## src/rtl/snake_cmd_exec_if.sv

```systemverilog
// Draw-command execution port bundle: command stream in, framebuffer writes
// and the paired line/char command handshake out.
interface snake_cmd_exec_if #(
  parameter int unsigned H_LOGIC_WIDTH  = 5,
  parameter int unsigned V_LOGIC_WIDTH  = 5,
  parameter int unsigned COLOR_ID_WIDTH = 8
);

  logic [31:0]                          cmd;
  logic                                 cmd_vld;
  logic                                 fb_we;
  logic [V_LOGIC_WIDTH+H_LOGIC_WIDTH-1:0] fb_addr;
  logic [COLOR_ID_WIDTH-1:0]            fb_data;
  logic [31:0]                          aux_cmd0;
  logic [31:0]                          aux_cmd1;
  logic                                 aux_vld;
  logic                                 aux_rdy;
  logic                                 busy;
  logic                                 ovf;
  logic                                 err;

  // Producer / testbench side
  modport master (
    output cmd, cmd_vld, aux_rdy,
    input  fb_we, fb_addr, fb_data, aux_cmd0, aux_cmd1, aux_vld, busy, ovf, err
  );

  // Executor side
  modport slave (
    input  cmd, cmd_vld, aux_rdy,
    output fb_we, fb_addr, fb_data, aux_cmd0, aux_cmd1, aux_vld, busy, ovf, err
  );

endinterface

```

## src/rtl/snake_cmd_exec.sv

```systemverilog
// Snake draw-command executor. Buffers the core's command stream in a FIFO,
// turns pixel/rectangle commands into framebuffer writes and pairs two-word
// line/char commands for the downstream engine.
// Optional statistics counters: define SNAKE_CMD_EXEC_STAT_EN.
module snake_cmd_exec #(
  parameter int unsigned H_LOGIC_WIDTH  = 5,
  parameter int unsigned V_LOGIC_WIDTH  = 5,
  parameter logic [H_LOGIC_WIDTH-1:0] H_LOGIC_MAX = 5'd31,
  parameter logic [V_LOGIC_WIDTH-1:0] V_LOGIC_MAX = 5'd23,
  parameter int unsigned COLOR_ID_WIDTH = 8,
  parameter int unsigned FIFO_DEPTH     = 16,
  parameter int unsigned FIFO_AW        = 4
) (
  input  logic        clk,
  input  logic        rst,
`ifdef SNAKE_CMD_EXEC_STAT_EN
  output logic [15:0] stat_cmds,
  output logic [15:0] stat_drops,
`endif
  snake_cmd_exec_if.slave bus
);

  localparam int unsigned AW = V_LOGIC_WIDTH + H_LOGIC_WIDTH;

  localparam logic [1:0] StIdle    = 2'd0;
  localparam logic [1:0] StDecode  = 2'd1;
  localparam logic [1:0] StFill    = 2'd2;
  localparam logic [1:0] StAuxWait = 2'd3;

  // Zero-extended limits so range checks stay meaningful at full coordinate width
  localparam logic [H_LOGIC_WIDTH:0] HMaxExt = {1'b0, H_LOGIC_MAX};
  localparam logic [V_LOGIC_WIDTH:0] VMaxExt = {1'b0, V_LOGIC_MAX};

  // ---------------------------------------------------------------------------
  // Command FIFO
  // ---------------------------------------------------------------------------
  logic [31:0]      mem [FIFO_DEPTH];
  logic [FIFO_AW-1:0] wptr_q, rptr_q;
  logic [FIFO_AW:0] count_q;
  logic [31:0]      rd_q;
  logic             full, empty, push, pop, fifo_drop;

  assign full      = count_q[FIFO_AW];
  assign empty     = (count_q == '0);
  // A full FIFO drops the word even if a pop frees a slot on the same edge
  assign push      = bus.cmd_vld & ~full;
  assign fifo_drop = bus.cmd_vld & full;

  // Storage write; contents need no reset
  always_ff @(posedge clk) begin
    if (push) mem[wptr_q] <= bus.cmd;
  end

  // Pointers, occupancy and registered read port
  always_ff @(posedge clk) begin
    if (rst) begin
      wptr_q  <= '0;
      rptr_q  <= '0;
      count_q <= '0;
      rd_q    <= '0;
    end else begin
      if (push) wptr_q <= wptr_q + {{(FIFO_AW-1){1'b0}}, 1'b1};
      if (pop) begin
        rptr_q <= rptr_q + {{(FIFO_AW-1){1'b0}}, 1'b1};
        rd_q   <= mem[rptr_q];
      end
      unique case ({push, pop})
        2'b10:   count_q <= count_q + {{FIFO_AW{1'b0}}, 1'b1};
        2'b01:   count_q <= count_q - {{FIFO_AW{1'b0}}, 1'b1};
        default: count_q <= count_q;
      endcase
    end
  end

  // ---------------------------------------------------------------------------
  // Decode fields of the word just read
  // ---------------------------------------------------------------------------
  logic [3:0]                op;
  logic [H_LOGIC_WIDTH-1:0]  p_x, r_x0, r_x1, x1_clip;
  logic [V_LOGIC_WIDTH-1:0]  p_y, r_y0, r_y1, y1_clip;
  logic [COLOR_ID_WIDTH-1:0] p_col, r_col;

  assign op    = rd_q[31:28];
  assign p_x   = rd_q[27:23];
  assign p_y   = rd_q[22:18];
  assign p_col = rd_q[17:10];
  assign r_x0  = rd_q[27:23];
  assign r_y0  = rd_q[22:18];
  assign r_x1  = rd_q[17:13];
  assign r_y1  = rd_q[12:8];
  assign r_col = rd_q[7:0];

  assign x1_clip = ({1'b0, r_x1} > HMaxExt) ? H_LOGIC_MAX : r_x1;
  assign y1_clip = ({1'b0, r_y1} > VMaxExt) ? V_LOGIC_MAX : r_y1;

  // ---------------------------------------------------------------------------
  // Execution FSM
  // ---------------------------------------------------------------------------
  logic [1:0]                state_q, state_d;
  logic [H_LOGIC_WIDTH-1:0]  cx_q, cx_d, x0_q, x0_d, x1_q, x1_d;
  logic [V_LOGIC_WIDTH-1:0]  cy_q, cy_d, y1_q, y1_d;
  logic [COLOR_ID_WIDTH-1:0] col_q, col_d;
  logic [31:0]               latch_q, latch_d;
  logic                      latch_vld_q, latch_vld_d;
  logic                      fb_we_q, fb_we_d;
  logic [AW-1:0]             fb_addr_q, fb_addr_d;
  logic [COLOR_ID_WIDTH-1:0] fb_data_q, fb_data_d;
  logic [31:0]               aux_cmd0_q, aux_cmd0_d, aux_cmd1_q, aux_cmd1_d;
  logic                      aux_vld_q, aux_vld_d;
  logic                      ovf_q, err_q, err_set;
  logic [1:0]                cmd_inc, drop_inc;

  // Next-state, write generation and pair handling
  always_comb begin
    state_d     = state_q;
    cx_d        = cx_q;
    cy_d        = cy_q;
    x0_d        = x0_q;
    x1_d        = x1_q;
    y1_d        = y1_q;
    col_d       = col_q;
    latch_d     = latch_q;
    latch_vld_d = latch_vld_q;
    fb_we_d     = 1'b0;
    fb_addr_d   = fb_addr_q;
    fb_data_d   = fb_data_q;
    aux_cmd0_d  = aux_cmd0_q;
    aux_cmd1_d  = aux_cmd1_q;
    aux_vld_d   = aux_vld_q;
    err_set     = 1'b0;
    pop         = 1'b0;
    cmd_inc     = 2'd0;
    drop_inc    = 2'd0;

    unique case (state_q)
      StIdle: begin
        if (!empty) begin
          pop     = 1'b1;
          state_d = StDecode;
        end
      end
      StDecode: begin
        state_d = StIdle;
        unique case (op)
          4'h0: begin
            if (({1'b0, p_x} <= HMaxExt) && ({1'b0, p_y} <= VMaxExt)) begin
              fb_we_d   = 1'b1;
              fb_addr_d = {p_y, p_x};
              fb_data_d = p_col;
              cmd_inc   = 2'd1;
            end else begin
              err_set  = 1'b1;
              drop_inc = 2'd1;
            end
          end
          4'h1: begin
            if ((r_x0 > x1_clip) || (r_y0 > y1_clip)) begin
              err_set  = 1'b1;
              drop_inc = 2'd1;
            end else begin
              cx_d    = r_x0;
              cy_d    = r_y0;
              x0_d    = r_x0;
              x1_d    = x1_clip;
              y1_d    = y1_clip;
              col_d   = r_col;
              cmd_inc = 2'd1;
              state_d = StFill;
            end
          end
          4'h9, 4'ha: begin
            if (!rd_q[0]) begin
              // A newer first word replaces an unpaired one
              if (latch_vld_q) begin
                err_set  = 1'b1;
                drop_inc = 2'd1;
              end
              latch_d     = rd_q;
              latch_vld_d = 1'b1;
            end else if (latch_vld_q && (latch_q[31:28] == op)) begin
              aux_cmd0_d = latch_q;
              aux_cmd1_d = rd_q;
              aux_vld_d  = 1'b1;
              cmd_inc    = 2'd2;
              state_d    = StAuxWait;
            end else begin
              err_set     = 1'b1;
              drop_inc    = latch_vld_q ? 2'd2 : 2'd1;
              latch_vld_d = 1'b0;
            end
          end
          default: begin
            err_set  = 1'b1;
            drop_inc = 2'd1;
          end
        endcase
      end
      StFill: begin
        fb_we_d   = 1'b1;
        fb_addr_d = {cy_q, cx_q};
        fb_data_d = col_q;
        if (cx_q == x1_q) begin
          cx_d = x0_q;
          if (cy_q == y1_q) state_d = StIdle;
          else              cy_d = cy_q + {{(V_LOGIC_WIDTH-1){1'b0}}, 1'b1};
        end else begin
          cx_d = cx_q + {{(H_LOGIC_WIDTH-1){1'b0}}, 1'b1};
        end
      end
      StAuxWait: begin
        if (bus.aux_rdy) begin
          aux_vld_d   = 1'b0;
          latch_vld_d = 1'b0;
          state_d     = StIdle;
        end
      end
      default: state_d = StIdle;
    endcase
  end

  // State and registered outputs; sticky flags clear only on reset
  always_ff @(posedge clk) begin
    if (rst) begin
      state_q     <= StIdle;
      cx_q        <= '0;
      cy_q        <= '0;
      x0_q        <= '0;
      x1_q        <= '0;
      y1_q        <= '0;
      col_q       <= '0;
      latch_q     <= '0;
      latch_vld_q <= 1'b0;
      fb_we_q     <= 1'b0;
      fb_addr_q   <= '0;
      fb_data_q   <= '0;
      aux_cmd0_q  <= '0;
      aux_cmd1_q  <= '0;
      aux_vld_q   <= 1'b0;
      ovf_q       <= 1'b0;
      err_q       <= 1'b0;
    end else begin
      state_q     <= state_d;
      cx_q        <= cx_d;
      cy_q        <= cy_d;
      x0_q        <= x0_d;
      x1_q        <= x1_d;
      y1_q        <= y1_d;
      col_q       <= col_d;
      latch_q     <= latch_d;
      latch_vld_q <= latch_vld_d;
      fb_we_q     <= fb_we_d;
      fb_addr_q   <= fb_addr_d;
      fb_data_q   <= fb_data_d;
      aux_cmd0_q  <= aux_cmd0_d;
      aux_cmd1_q  <= aux_cmd1_d;
      aux_vld_q   <= aux_vld_d;
      ovf_q       <= ovf_q | fifo_drop;
      err_q       <= err_q | err_set;
    end
  end

  assign bus.fb_we    = fb_we_q;
  assign bus.fb_addr  = fb_addr_q;
  assign bus.fb_data  = fb_data_q;
  assign bus.aux_cmd0 = aux_cmd0_q;
  assign bus.aux_cmd1 = aux_cmd1_q;
  assign bus.aux_vld  = aux_vld_q;
  assign bus.ovf      = ovf_q;
  assign bus.err      = err_q;
  assign bus.busy     = (state_q != StIdle) | ~empty;

`ifdef SNAKE_CMD_EXEC_STAT_EN
  logic [15:0] stat_cmds_q, stat_drops_q;
  logic [16:0] cmds_sum, drops_sum;

  assign cmds_sum  = {1'b0, stat_cmds_q} + {15'b0, cmd_inc};
  assign drops_sum = {1'b0, stat_drops_q} + {15'b0, drop_inc} + {16'b0, fifo_drop};

  // Saturating activity counters
  always_ff @(posedge clk) begin
    if (rst) begin
      stat_cmds_q  <= '0;
      stat_drops_q <= '0;
    end else begin
      stat_cmds_q  <= cmds_sum[16] ? 16'hffff : cmds_sum[15:0];
      stat_drops_q <= drops_sum[16] ? 16'hffff : drops_sum[15:0];
    end
  end

  assign stat_cmds  = stat_cmds_q;
  assign stat_drops = stat_drops_q;
`else
  logic unused_stat;
  assign unused_stat = ^{cmd_inc, drop_inc};
`endif

endmodule
```

## src/flat_wrapper.sv

```systemverilog
// flat-port wrapper written by rule: the top's interface ports become plain ports
module snake_cmd_exec_flat 
#(
  parameter int unsigned H_LOGIC_WIDTH  = 5,
  parameter int unsigned V_LOGIC_WIDTH  = 5,
  parameter logic [H_LOGIC_WIDTH-1:0] H_LOGIC_MAX = 5'd31,
  parameter logic [V_LOGIC_WIDTH-1:0] V_LOGIC_MAX = 5'd23,
  parameter int unsigned COLOR_ID_WIDTH = 8,
  parameter int unsigned FIFO_DEPTH     = 16,
  parameter int unsigned FIFO_AW        = 4
)
  (clk, rst, bus_cmd, bus_cmd_vld, bus_aux_rdy, bus_fb_we, bus_fb_addr, bus_fb_data, bus_aux_cmd0, bus_aux_cmd1, bus_aux_vld, bus_busy, bus_ovf, bus_err);
  snake_cmd_exec_if #(.H_LOGIC_WIDTH(H_LOGIC_WIDTH), .V_LOGIC_WIDTH(V_LOGIC_WIDTH), .COLOR_ID_WIDTH(COLOR_ID_WIDTH)) bus_i ();
  input  logic clk;
  input  logic rst;
  input wire logic [$bits(bus_i.cmd)-1:0] bus_cmd;
  input wire logic [$bits(bus_i.cmd_vld)-1:0] bus_cmd_vld;
  input wire logic [$bits(bus_i.aux_rdy)-1:0] bus_aux_rdy;
  output wire logic [$bits(bus_i.fb_we)-1:0] bus_fb_we;
  output wire logic [$bits(bus_i.fb_addr)-1:0] bus_fb_addr;
  output wire logic [$bits(bus_i.fb_data)-1:0] bus_fb_data;
  output wire logic [$bits(bus_i.aux_cmd0)-1:0] bus_aux_cmd0;
  output wire logic [$bits(bus_i.aux_cmd1)-1:0] bus_aux_cmd1;
  output wire logic [$bits(bus_i.aux_vld)-1:0] bus_aux_vld;
  output wire logic [$bits(bus_i.busy)-1:0] bus_busy;
  output wire logic [$bits(bus_i.ovf)-1:0] bus_ovf;
  output wire logic [$bits(bus_i.err)-1:0] bus_err;
  assign bus_i.cmd = bus_cmd;
  assign bus_i.cmd_vld = bus_cmd_vld;
  assign bus_i.aux_rdy = bus_aux_rdy;
  assign bus_fb_we = bus_i.fb_we;
  assign bus_fb_addr = bus_i.fb_addr;
  assign bus_fb_data = bus_i.fb_data;
  assign bus_aux_cmd0 = bus_i.aux_cmd0;
  assign bus_aux_cmd1 = bus_i.aux_cmd1;
  assign bus_aux_vld = bus_i.aux_vld;
  assign bus_busy = bus_i.busy;
  assign bus_ovf = bus_i.ovf;
  assign bus_err = bus_i.err;
  snake_cmd_exec #(.H_LOGIC_WIDTH(H_LOGIC_WIDTH), .V_LOGIC_WIDTH(V_LOGIC_WIDTH), .H_LOGIC_MAX(H_LOGIC_MAX), .V_LOGIC_MAX(V_LOGIC_MAX), .COLOR_ID_WIDTH(COLOR_ID_WIDTH), .FIFO_DEPTH(FIFO_DEPTH), .FIFO_AW(FIFO_AW)) u_core (.clk(clk), .rst(rst), .bus(bus_i));
endmodule
```

## config.mk

```make
export PLATFORM = ihp-sg13g2
export DESIGN_NAME = snake_cmd_exec_flat
export DESIGN_NICKNAME = d
export VERILOG_FILES = /design/src/rtl/snake_cmd_exec_if.sv /design/src/rtl/snake_cmd_exec.sv /design/src/flat_wrapper.sv
export SDC_FILE = /design/constraint.sdc
export NUM_CORES = 1
export LEC_CHECK = 0
export ABC_AREA = 1
export BUFFER_PORTS_ARGS = -buffer_cell sg13g2_buf_2
export CORE_ASPECT_RATIO = 0.5
export CORE_UTILIZATION = 55
export CTS_CLUSTER_DIAMETER = 40
export DETAILED_ROUTE_END_ITERATION = 16
export PLACE_DENSITY = 0.75
export SKIP_LAST_GASP = 1
export SLEW_MARGIN = 15
export SYNTH_ARGS = -nofsm -noshare
export SYNTH_HDL_FRONTEND = slang
export SYNTH_SLANG_ARGS = --single-unit
```

## constraint.sdc

```tcl
create_clock -name clk -period 1.55 [get_ports clk]
set_input_delay 0.3875 -clock clk [delete_from_list [all_inputs] [get_ports clk]]
set_output_delay 0.3875 -clock clk [all_outputs]
set_load 0.03 [all_outputs]
```

; ---- Yosys cells after proc, flatten, opt, wreduce, memory -nomap -nowiden
; Memory sizes are Yosys's and may differ from the RTL's. A register that Yosys moved wholly into a read port is not among the register bits.
; Cells that the tools add are included.
[word_totals]
elab_cells = 132
in_bits = 36
mem_count = 1
ff_bits = 165
out_inout_bits = 87
mem_bits_rw = 512
[mem_list]
columns = name, depth, width, rd, rd_clocked_by_memory_dff, wr, line_no
row1 = u_core.mem, 16, 32, 1, 1, 1, snake_cmd_exec.sv:37  ; logic [31:0] mem [FIFO_DEPTH];
[op_classes]
n_lt_le_gt_ge = 4
n_bitwise = 9
n_reduce_logical = 19
add_sub_neg = 6
eq_ne = 24
n_mux = 49
[op_table]
columns = op, n
row1 = 5-bit two-way mux, 8
row2 = 5-bit one-hot mux with 2 select lines, 3
row3 = 10-bit two-way mux, 2
row4 = 10-bit one-hot mux with 2 select lines, 1
row5 = 1-bit two-way mux, 19
row6 = 8-bit two-way mux, 2
row7 = 8-bit one-hot mux with 2 select lines, 1
row8 = 5-bit by 1-bit adder with 5-bit output (second input constant), 3
row9 = 2-bit two-way mux, 7
row10 = 2-bit inequality test (second input constant), 7
row11 = 3-bit AND reduction, 4
row12 = 4-bit AND reduction, 3
row13 = 5-bit == test, 2
row14 = 5-bit greater-than comparator, 2
row15 = 2-bit by 1-bit inequality test with 1-bit output (second input constant), 5
row16 = 5-bit AND reduction, 2
row17 = 4-bit by 1-bit adder with 4-bit output (second input constant), 2
row18 = 4-bit == test (second input constant), 2
row19 = 2-bit one-hot mux with 4 select lines, 1
row20 = 2-bit nonzero test, 4
row21 = 2-bit == test (second input constant), 3
row22 = 1-bit one-hot mux with 2 select lines, 3
row23 = 5-bit greater-than comparator (second input constant), 1
row24 = 5-bit <= comparator (second input constant), 1
row25 = other kinds (16), 23

; ---- Longest topological paths before layout
; Gate-level depths: netlist of run 1.
[depth]
word_depth = 8
depth_mapped = 14
mapped_depth_nobuf = 12

; ---- Worst setup path before layout of run 1
; No wires, ideal clock.
[synth_timing]
path_type = input -> register
start = in bus_cmd_vld
end = mem u_core.mem[3][10]
n_path_buf = 3
setup_slack_ps = 333
stages = 9
arrival_ps = 1089
cell_sequence = inv_2 nor2_2 nand2_2 nor2_2 buf_4 nand2_1 buf_8 buf_8 o21ai_1
[synth_via]
elab_chain_len = 3
[synth_rtl]
columns = item, line_no
row1 = from (decl), flat_wrapper.sv:17  ; input wire logic [$bits(bus_i.cmd_vld)-1:0] bus_cmd_vld;
row2 = 1-bit AND, snake_cmd_exec.sv:46  ; assign push = bus.cmd_vld & ~full;
row3 = 1-bit two-way mux, snake_cmd_exec.sv:51  ; if (push) mem[wptr_q] <= bus.cmd;
row4 = 1-bit two-way mux (not written as such), snake_cmd_exec.sv:51
row5 = to (decl), snake_cmd_exec.sv:37
; Every way passes these cells.

==> flow_metrics.py, run 1 <==
metrics = {
    "worst_setup_path": {
        "worstPathRequired_ns": 1.76,
        "crit_start": "u_core.rptr_q[1]$_SDFFE_PP0P_",
        "critPathMaxFanout": 8,
        "path_cells": "inv_2 > nor2_2 > buf_1 > buf_2 > buf_4 > buf_1 > a21oi_1 > a21oi_1 > a21oi_1 > a21oi_1",
        "rr_startpoint": "u_core.rptr_q[1]$_SDFFE_PP0P_",
        "slowest_stage": "dfrbpq_1",
        "slowest_delay_ns": 0.21,
        "endpoint_kind": "flop",
        "cp-start-kind": "flop",
        "crit_type": "flop to flop",
        "arrival_ns": 1.69,
        "crit_path_frequent_cell": "a21oi_1",
    },
    "logic_synthesis": {
        "synthCells": 3623,
        "ys_ff_latch": 709,
        "synth_cell_types": 35,
        "netlist_area_mm2": 0.0619,
        "synth_top_area_share_pct": 56.2,
        "synth_area_per_cell_um2": 17.1,
        "ys_top_cells_by_area": "dfrbpq_1 56%, o21ai_1 10%, nand2_1 7.2%",
        "ys_warn_count": 1,
        "yosysTopAreaCell": "dfrbpq_1",
        "synth_most_common_cell": "dfrbpq_1",
        "synthFlopType": "dfrbpq_1",
        "ys_seq_area_share_pct": 56.2,
        "synth_commonest_cells": "709 x dfrbpq_1, 691 x o21ai_1, 611 x nand2_1",
    },
    "final_layout": {
        "finalNonFillerCells": 4874,
        "layout.nets": 4849,
        "synthToLayoutAreaGrowth_pct": 22.1,
        "diodes": 0,
        "drive_above_1_share_pct": 13.6,
        "fin_area_mm2": 0.0755,
        "fillerInstances": 5156,
    },
    "clock_network": {
        "cts_hold_buf": 0,
        "clk_latency_ns": 0.34,
        "cts_buffer_depth": 3,
        "cts.clk_slew.worst_paths_ns": 0.03,
        "tritoncts.num_buffers": 121,
        "htree_levels": 4,
        "tritoncts": "done",
        "cts.sinks": 709,
        "clockRootBuffer": "buf_16",
    },
    "floorplan": {
        "num_rows": 62,
        "tapcell.inserted": 0,
        "dieWidth_um": 509,
        "die_y_um": 272,
        "io_pins": 123,
        "dieArea_mm2": 0.139,
        "start_util_pct": 55.7,
        "floorplan.core_area_mm2": 0.111,
    },
    "drt": {
        "viasPerCell": 5.84,
        "first_pass_iters": 7,
        "vias": 28500,
        "dr.first_iter.drc_count": 1805,
        "wl_per_cell_um": 27.5,
        "drt_wl_total_um": 134000,
        "drc": 0,
        "ant_nets": 0,
    },
    "min_path": {
        "min_path_type": "input port to flop",
        "min_from": "bus_cmd_vld",
    },
    "sta": {
        "setup_violations": 0,
        "tns_ns": 0,
        "min_period_ns": 1.47,
        "worst_pin_slew_ns": 0.287,
        "period_share_pct": 95.1,
        "rsz0062_at_grt": "true",
        "hold_viol": 0,
        "drv_fanout": 1,
        "max_slew_margin_pct": 88.5,
        "drv_slew": 0,
        "clock.fmax_mhz": 678,
        "fin_worst_skew_ns": 0.00587,
    },
    "outcome": {
        "violations": "fanout limit",
        "outcome": "finished with violations",
    },
    "power_and_ir_drop": {
        "vdd_drop_max_v": 0.0330,
        "pwr_density_cell_mw_per_mm2": 778,
        "leakagePower_nw": 2740,
    },
    "place": {
        "dp_hpwl_um": 101000,
        "dpl-instance-area_mm2": 0.0687,
        "gp_congestion": 0.476,
        "dp_cells": 4682,
        "numPortBuffers": 121,
    },
    "grt": {
        "grt_use_total_pct": 12.3,
        "grt_pass1_vias": 28400,
        "antenna_found_initial": 0,
        "grt-ovfl-total": 0,
        "grt_pass1_wl_um": 202000,
        "grt_max_degree": 17,
    },
    "job": {
        "maxCapViolCount": 0,
    },
}
[state kept, by name, indices dropped and copies added, names as in the netlist, 8 cells and up]
signal,cells
u_core.bus.aux_cmd1,32
u_core.col_q,8
u_core.mem,512
u_core.latch_q,31
u_core.rd_q,32
u_core.bus.fb_data,8
u_core.bus.fb_addr,10
u_core.bus.aux_cmd0,31
[cell type report]
class | instances | area (um^2) | share of cell area (%)
clock buffer | 140 | 6180 | 8.18
clock inverter | 44 | 312 | 0.413
inverter | 154 | 924 | 1.22
multi-input combinational | 2415 | 21300 | 28.2
sequential | 709 | 34700 | 46.0
tie | 710 | 5150 | 6.82
timing repair buffer | 702 | 6930 | 9.18
[power breakdown]
group | internal (mW) | switching, mW
sequential | 28.2 | 1.14
combinational | 4.01 | 6.30
clock | 12.9 | 6.18
[final timing paths]
path / endpoint / slack, ns / cells past startpoint
worst max-delay path: u_core.rd_q[19]$_SDFFE_PP0P_ / 0.08 / 10
worst min-delay path: u_core.bus.ovf$_SDFF_PP0_ / 0.25 / 3
worst max register to register: u_core.rd_q[19]$_SDFFE_PP0P_ / 0.08 / 10
worst min register to register: u_core.bus.ovf$_SDFF_PP0_ / 0.28 / 2
[per-layer routing]
layer	vias up	wire, um	GRT usage, %
Metal5	-	476	0.0809
Metal4	23	5660	0.292
Metal3	890	62200	21.0
Metal2	13100	65600	28.4
Metal1	14500	-	-
[worst max-delay path, delay by kind of cell, from the launching register on]
family,cells,cell delay (ns)
AND/OR/NAND/NOR,1,0.12
AO/OA/AOI/OAI,4,0.38
buffers and inverters,5,0.63
flip-flops,1,0.21
[kinds of logic after synthesis]
logic type	Yosys count	share of synthesized area, %
other	2	0.0235
buffers and inverters	497	9.55
DFF	709	56.2
and+or+nand+nor	1316	17.3
xor gates and xnor gates	16	0.375
AOI/OAI and AO/OA	1083	16.6
[per-stage QoR]
stage	hold slack [ns]	power [mW]	setup slack [ns]	util, %
after floorplan	0.259	35.9	0.333	-
after global placement	0.272	39.0	-0.0436	61.9
after CTS	0.183	58.3	-0.0369	67.8
after detailed placement	0.276	39.3	-0.106	61.9
after global routing	0.202	60.6	-0.0406	68.0
final	0.252	58.7	0.0752	68.0
[what timing repair did]
| action | 4_1_cts | 5_1_grt |
|---|---|---|
| endpoints found under the setup margin | 12 | 59 |
| resized for setup | 3 | 56 |
| setup buffers | 1 | 7 |
| pin swaps | 0 | 5 |
[placed cells by master (no fill, tap or decap), types with 18 or more instances in the layout]
| master | count |
|---|---|
| nand2_2 | 21 |
| dfrbpq_1 | 701 |
| o21ai_1 | 691 |
| nor3_1 | 28 |
| a22oi_1 | 56 |
| nor2_1 | 171 |
| nor2_2 | 18 |
| nand3_1 | 233 |
| buf_1 | 335 |
| buf_2 | 236 |
| nand2b_1 | 181 |
| inv_2 | 40 |
| buf_16 | 134 |
| buf_8 | 52 |
| buf_4 | 85 |
| inv_1 | 145 |
| tiehi | 709 |
| a21oi_2 | 38 |
| nand2_1 | 611 |
| nor2b_1 | 18 |
| a21oi_1 | 264 |
| a221oi_1 | 32 |
Power figures use the tool's default switching activity.
==> run 2, diff against run 1 <==
Settings changed: CORE_ASPECT_RATIO 0.5 to 0.9, SLEW_MARGIN 15 to 20.
==> flow_metrics.py, run 2 (synthesis gave the netlist of run 1 again) <==
metrics = {
    "worst_setup_path": {
        "cp-start-kind": "flop",
        "r2r_end": "u_core.rd_q[31]$_SDFFE_PP0P_",
        "critPathMaxFanout": 4,
        "reg2reg_depth": 8,
        "r2r_setup_slack_ns": 0.06,
        "crit_type": "flop to primary output",
        "worstPathRequired_ns": 1.16,
        "endpoint_kind": "primary output",
        "arrival_ns": 1.15,
        "rr_startpoint": "u_core.rptr_q[0]$_SDFFE_PP0P_",
    },
    "clock_network": {
        "clockRootBuffer": "buf_16",
        "cts_hold_buf": 0,
        "tritoncts.num_buffers": 173,
        "cts.sinks": 709,
        "cts_buffer_depth": 4,
        "htree_levels": 5,
        "cts.clk_slew.worst_paths_ns": 0.02,
        "clk_latency_ns": 0.40,
        "tritoncts": "done",
    },
    "sta": {
        "fin_worst_skew_ns": 0.0146,
        "drv_fanout": 1,
        "period_share_pct": 98.9,
        "max_slew_margin_pct": 89.3,
        "drv_slew": 0,
        "min_period_ns": 1.53,
        "clock.fmax_mhz": 652,
        "worst_pin_slew_ns": 0.269,
        "hold_viol": 0,
        "rsz0062_at_grt": "true",
        "timing.final.ws_setup_ns": 0.0170,
        "setup_violations": 0,
    },
    "power_and_ir_drop": {
        "switching_share_pct": 22.5,
        "clockPowerShare_pct": 38.9,
        "p_sw_mw": 14.4,
        "p_int_mw": 49.8,
        "power_frac_seq_pct": 45.8,
        "power_mw": 64.2,
        "combPwrFrac_pct": 15.3,
        "leakagePower_nw": 2650,
        "vdd_drop_max_v": 0.0425,
        "pwr_density_cell_mw_per_mm2": 825,
    },
    "final_layout": {
        "diodes": 0,
        "seqCellArea_mm2": 0.0348,
        "synthToLayoutAreaGrowth_pct": 25.8,
        "multi_input_area_mm2": 0.0213,
        "fin_util_pct": 70.3,
        "drive_above_1_share_pct": 14.6,
        "fillerInstances": 4937,
        "layout_common_cells": "709 x tiehi, 698 x dfrbpq_1, 691 x o21ai_1, 604 x nand2_1, 326 x buf_1",
        "fin_area_mm2": 0.0778,
        "layout.nets": 4887,
        "largest_reg_flops": 512,
        "final_common_cell": "tiehi",
        "top_register": "u_core.mem",
    },
    "drt": {
        "wl_per_cell_um": 26.8,
        "drt_wl_total_um": 132000,
        "dr.first_iter.drc_count": 1892,
        "ant_nets": 0,
        "viasPerCell": 5.77,
        "vias": 28500,
        "metal2Wirelength_um": 67700,
        "route.metal4.wl_um": 5840,
        "wl_metal3_um": 58900,
        "first_pass_iters": 5,
        "routed.top_layer": "Metal5",
        "drc": 0,
    },
    "min_path": {
        "min_to": "u_core.bus.aux_cmd0[31]$_SDFFE_PP0P_",
        "min_path_cells": 2,
        "min_path_type": "input port to flop",
        "min_from": "rst",
    },
    "floorplan": {
        "num_rows": 83,
        "io_pins": 123,
        "dieArea_mm2": 0.137,
        "tapcell.inserted": 0,
        "start_util_pct": 55.9,
        "floorplan.core_area_mm2": 0.111,
        "dieWidth_um": 388,
        "die_y_um": 353,
    },
    "grt": {
        "antenna_found_initial": 0,
        "grt_pass1_vias": 28400,
        "grt_max_degree": 17,
        "grt_pass1_wl_um": 201000,
        "grt_use_total_pct": 12.2,
        "grt-ovfl-total": 0,
    },
    "place": {
        "dpl-instance-area_mm2": 0.0686,
        "numPortBuffers": 121,
        "dp_slack_ns": -0.0899,
        "gp_congestion": 0.470,
        "dp_hpwl_um": 98100,
    },
    "outcome": {
        "violations": "fanout limit",
        "outcome": "finished with violations",
    },
    "job": {
        "maxCapViolCount": 0,
    },
}
==> run 2: how the worst max path moves through the flow <==
stage / start / endpoint / slack [ns]
finish: u_core.count_q[3]$_SDFFE_PP0P_ / bus_busy / 0.02
global route: u_core.count_q[3]$_SDFFE_PP0P_ / bus_busy / -0.12
CTS: u_core.count_q[4]$_SDFFE_PP0P_ / bus_busy / -0.03
detailed placement: bus_cmd_vld / u_core.mem[1][18]$_DFFE_PP_ / -0.09
global placement: bus_cmd_vld / u_core.mem[15][15]$_DFFE_PP_ / -0.02
floorplan: bus_cmd_vld / u_core.mem[3][10]$_DFFE_PP_ / 0.33
==> run 2: metal layers <==
metal	vias up	global-route usage (%)
Metal1	14500	-
Metal2	13100	29.4
Metal3	810	20.0
Metal4	2	0.356
Metal5	-	0
==> run 2: final cells by class <==
type	instances	area share (%)
flip-flops and latches	709	44.7
repair buffers	688	8.62
clock buffers	194	11.0
multi-input cells	2415	27.3
clock inverters	67	0.592
inverters	154	1.19
tie cells	710	6.62
==> run 2: power by group through the flow <==
stage	registers [mW]	clock network [mW]	logic, mW
after floorplan	29.1	0	6.86
after global placement	29.5	0	9.15
after detailed placement	29.5	0	9.39
after CTS	29.4	25.0	9.60
after global routing	29.6	25.8	10.8
final	29.4	25.0	9.82
==> run 2: metrics by stage <==
step | std cells | hold WS [ns] | TNS [ns]
after detailed placement | 4666 | 0.279 | -2.38
after global routing | 4937 | 0.119 | -0.563
after floorplan | 4331 | 0.259 | 0
after CTS | 4930 | 0.110 | -0.0320
final | 4937 | 0.190 | 0
after global placement | 4665 | 0.272 | -0.0857
==> run 2: timing repair <==
item | 4_1_cts | 5_1_grt
resized for setup | 8 | 31
pin swaps | 2 | 6
gates cloned | 0 | 0
setup buffers | 3 | 7
setup endpoints to repair | 1 | 91
==> run 2: worst max-delay path, cell delays in order (launching register included) <==
cell and delay [ns]:
dfrbpq_2 0.20, nor2_2 0.08, nand3_1 0.17, nor2b_1 0.11, inv_2 0.09, buf_8 0.10
==> run 3, diff against run 2 <==
Settings changed: RECOVER_POWER set to 50.
Clock period 1.55 ns to 1.56 ns, I/O delays scaled along.
==> flow_metrics.py, run 3 (synthesis gave the netlist of run 1 again) <==
metrics = {
    "sta": {
        "hold_viol": 0,
        "clock.fmax_mhz": 658,
        "period_share_pct": 97.4,
        "max_slew_margin_pct": 87.0,
        "rsz0062_at_grt": "true",
        "worst_pin_slew_ns": 0.326,
        "drv_slew": 0,
        "setup_violations": 0,
        "min_period_ns": 1.52,
        "fin_worst_skew_ns": 0.0113,
        "drv_fanout": 1,
    },
    "grt": {
        "antenna_found_initial": 0,
        "grt_max_degree": 17,
        "grt_pass1_wl_um": 200000,
        "grt-ovfl-total": 0,
        "grt_pass1_vias": 28400,
        "grt_use_total_pct": 12.2,
    },
    "clock_network": {
        "tritoncts.num_buffers": 173,
        "cts_buffer_depth": 4,
        "clk_latency_ns": 0.40,
        "cts.clk_slew.worst_paths_ns": 0.02,
        "htree_levels": 5,
        "tritoncts": "done",
        "clockRootBuffer": "buf_16",
        "cts.sinks": 709,
    },
    "worst_setup_path": {
        "rr_startpoint": "u_core.state_q[0]$_SDFFE_PP0P_",
        "critPathMaxFanout": 7,
        "endpoint_kind": "flop",
        "crit_cells": 9,
        "crit_type": "flop to flop",
        "crit_path_frequent_cell": "nor2_1",
        "reg2reg_depth": 9,
        "worstPathRequired_ns": 1.82,
        "slowest_delay_ns": 0.23,
        "crit_start": "u_core.state_q[0]$_SDFFE_PP0P_",
        "arrival_ns": 1.78,
        "critical_path_buf_inv_count": 4,
        "critPathTopFamily": "buffers and inverters",
        "slowest_stage": "dfrbpq_1",
        "cp-start-kind": "flop",
        "path_cells": "inv_2 > nor2_1 > inv_2 > nor2_1 > nor2_1 > inv_1 > buf_1 > o21ai_1 > a21oi_1",
    },
    "floorplan": {
        "dieWidth_um": 388,
        "floorplan.core_area_mm2": 0.111,
        "tapcell.inserted": 0,
        "io_pins": 123,
        "die_y_um": 353,
        "start_util_pct": 55.9,
        "dieArea_mm2": 0.137,
        "num_rows": 83,
    },
    "final_layout": {
        "final_common_cell": "tiehi",
        "largest_reg_flops": 512,
        "diodes": 0,
        "top_register": "u_core.mem",
        "synthToLayoutAreaGrowth_pct": 24.2,
        "drive_above_1_share_pct": 11.1,
        "seqCellArea_mm2": 0.0348,
        "fillerInstances": 5041,
        "layout.nets": 4881,
        "fin_util_pct": 69.4,
        "layout_common_cells": "709 x tiehi, 698 x dfrbpq_1, 691 x o21ai_1, 617 x nand2_1, 464 x buf_1",
        "multi_input_area_mm2": 0.0212,
    },
    "power_and_ir_drop": {
        "pwr_density_cell_mw_per_mm2": 825,
        "leakagePower_nw": 2670,
        "power_mw": 63.4,
        "vdd_drop_max_v": 0.0597,
    },
    "drt": {
        "first_pass_iters": 5,
        "dr.first_iter.drc_count": 1767,
        "viasPerCell": 5.77,
        "ant_nets": 0,
        "wl_per_cell_um": 26.6,
        "drt_wl_total_um": 131000,
        "drc": 0,
        "vias": 28400,
    },
    "place": {
        "dp_hpwl_um": 96400,
        "gp_congestion": 0.461,
        "numPortBuffers": 121,
    },
    "outcome": {
        "violations": "fanout limit",
        "outcome": "finished with violations",
    },
    "min_path": {
        "min_path_cells": 2,
        "min_path_type": "input port to flop",
        "min_from": "rst",
    },
    "job": {
        "maxCapViolCount": 0,
    },
}
run 3: changes by cell type in the layout (fill, tap and decap cells not counted), sizes merged:
cell / previous run / this run
inv: 221 / 215
buf: 882 / 877
run 3: worst register-to-register path: stages (launching register included):
cell	delay (ns)
dfrbpq_1	0.23
inv_2	0.05
nor2_1	0.13
inv_2	0.08
nor2_1	0.16
nor2_1	0.16
inv_1	0.18
buf_1	0.19
o21ai_1	0.11
a21oi_1	0.10
run 3: final timing paths:
kind,slack [ns],to
worst max-delay path,0.04,u_core.bus.fb_data[4]$_SDFFE_PP0P_
worst min-delay path,0.16,u_core.rd_q[1]$_SDFFE_PP0P_
worst max register to register,0.04,u_core.bus.fb_data[4]$_SDFFE_PP0P_
worst min register to register,0.28,u_core.bus.aux_cmd0[12]$_SDFFE_PP0P_
run 3: routing by layer:
metal   up-vias  wire length [um]  track usage, %
Metal1    14500                 -               -
Metal2    13000             65700            28.7
Metal3      834             59300            20.3
Metal4       10              6110           0.479
Metal5        -                96               0
run 3: layout make-up:
type                    count  share of cell area (%)
flip-flops and latches    709                    45.2
tie cells                 710                    6.71
multi-input cells        2415                    27.5
clock inverters            61                   0.522
clock buffers             195                    11.1
inverters                 154                    1.19
repair buffers            682                    7.71
run 3: timing repair:
action                                  4_1_cts  5_1_grt
setup buffers                                 1       13
gates resized for setup                       4       26
pin swaps                                     1        5
gates cloned                                  0        0
endpoints found under the setup margin        6       60
hold buffers                                  0        0
run 3: per-stage QoR:
step | hold slack [ns] | setup slack, ns | std cells | setup TNS [ns] | cell area, um^2
floorplan | 0.259 | 0.341 | 4331 | 0 | 67000
global placement | 0.270 | -0.0630 | 4654 | -0.668 | 68300
detailed placement | 0.278 | -0.172 | 4657 | -2.30 | 68300
CTS | 0.119 | -0.0143 | 4914 | -0.0143 | 77300
global route | 0.112 | -0.0534 | 4926 | -0.474 | 76800
finish | 0.159 | 0.0404 | 4926 | 0 | 76800
run 3: report_power, final:
| part | switching [mW] | internal [mW] |
|---|---|---|
| Clock | 7.03 | 17.7 |
| Combinational | 5.95 | 3.54 |
| Sequential | 1.14 | 28.1 |
| Total | 14.1 | 49.3 |
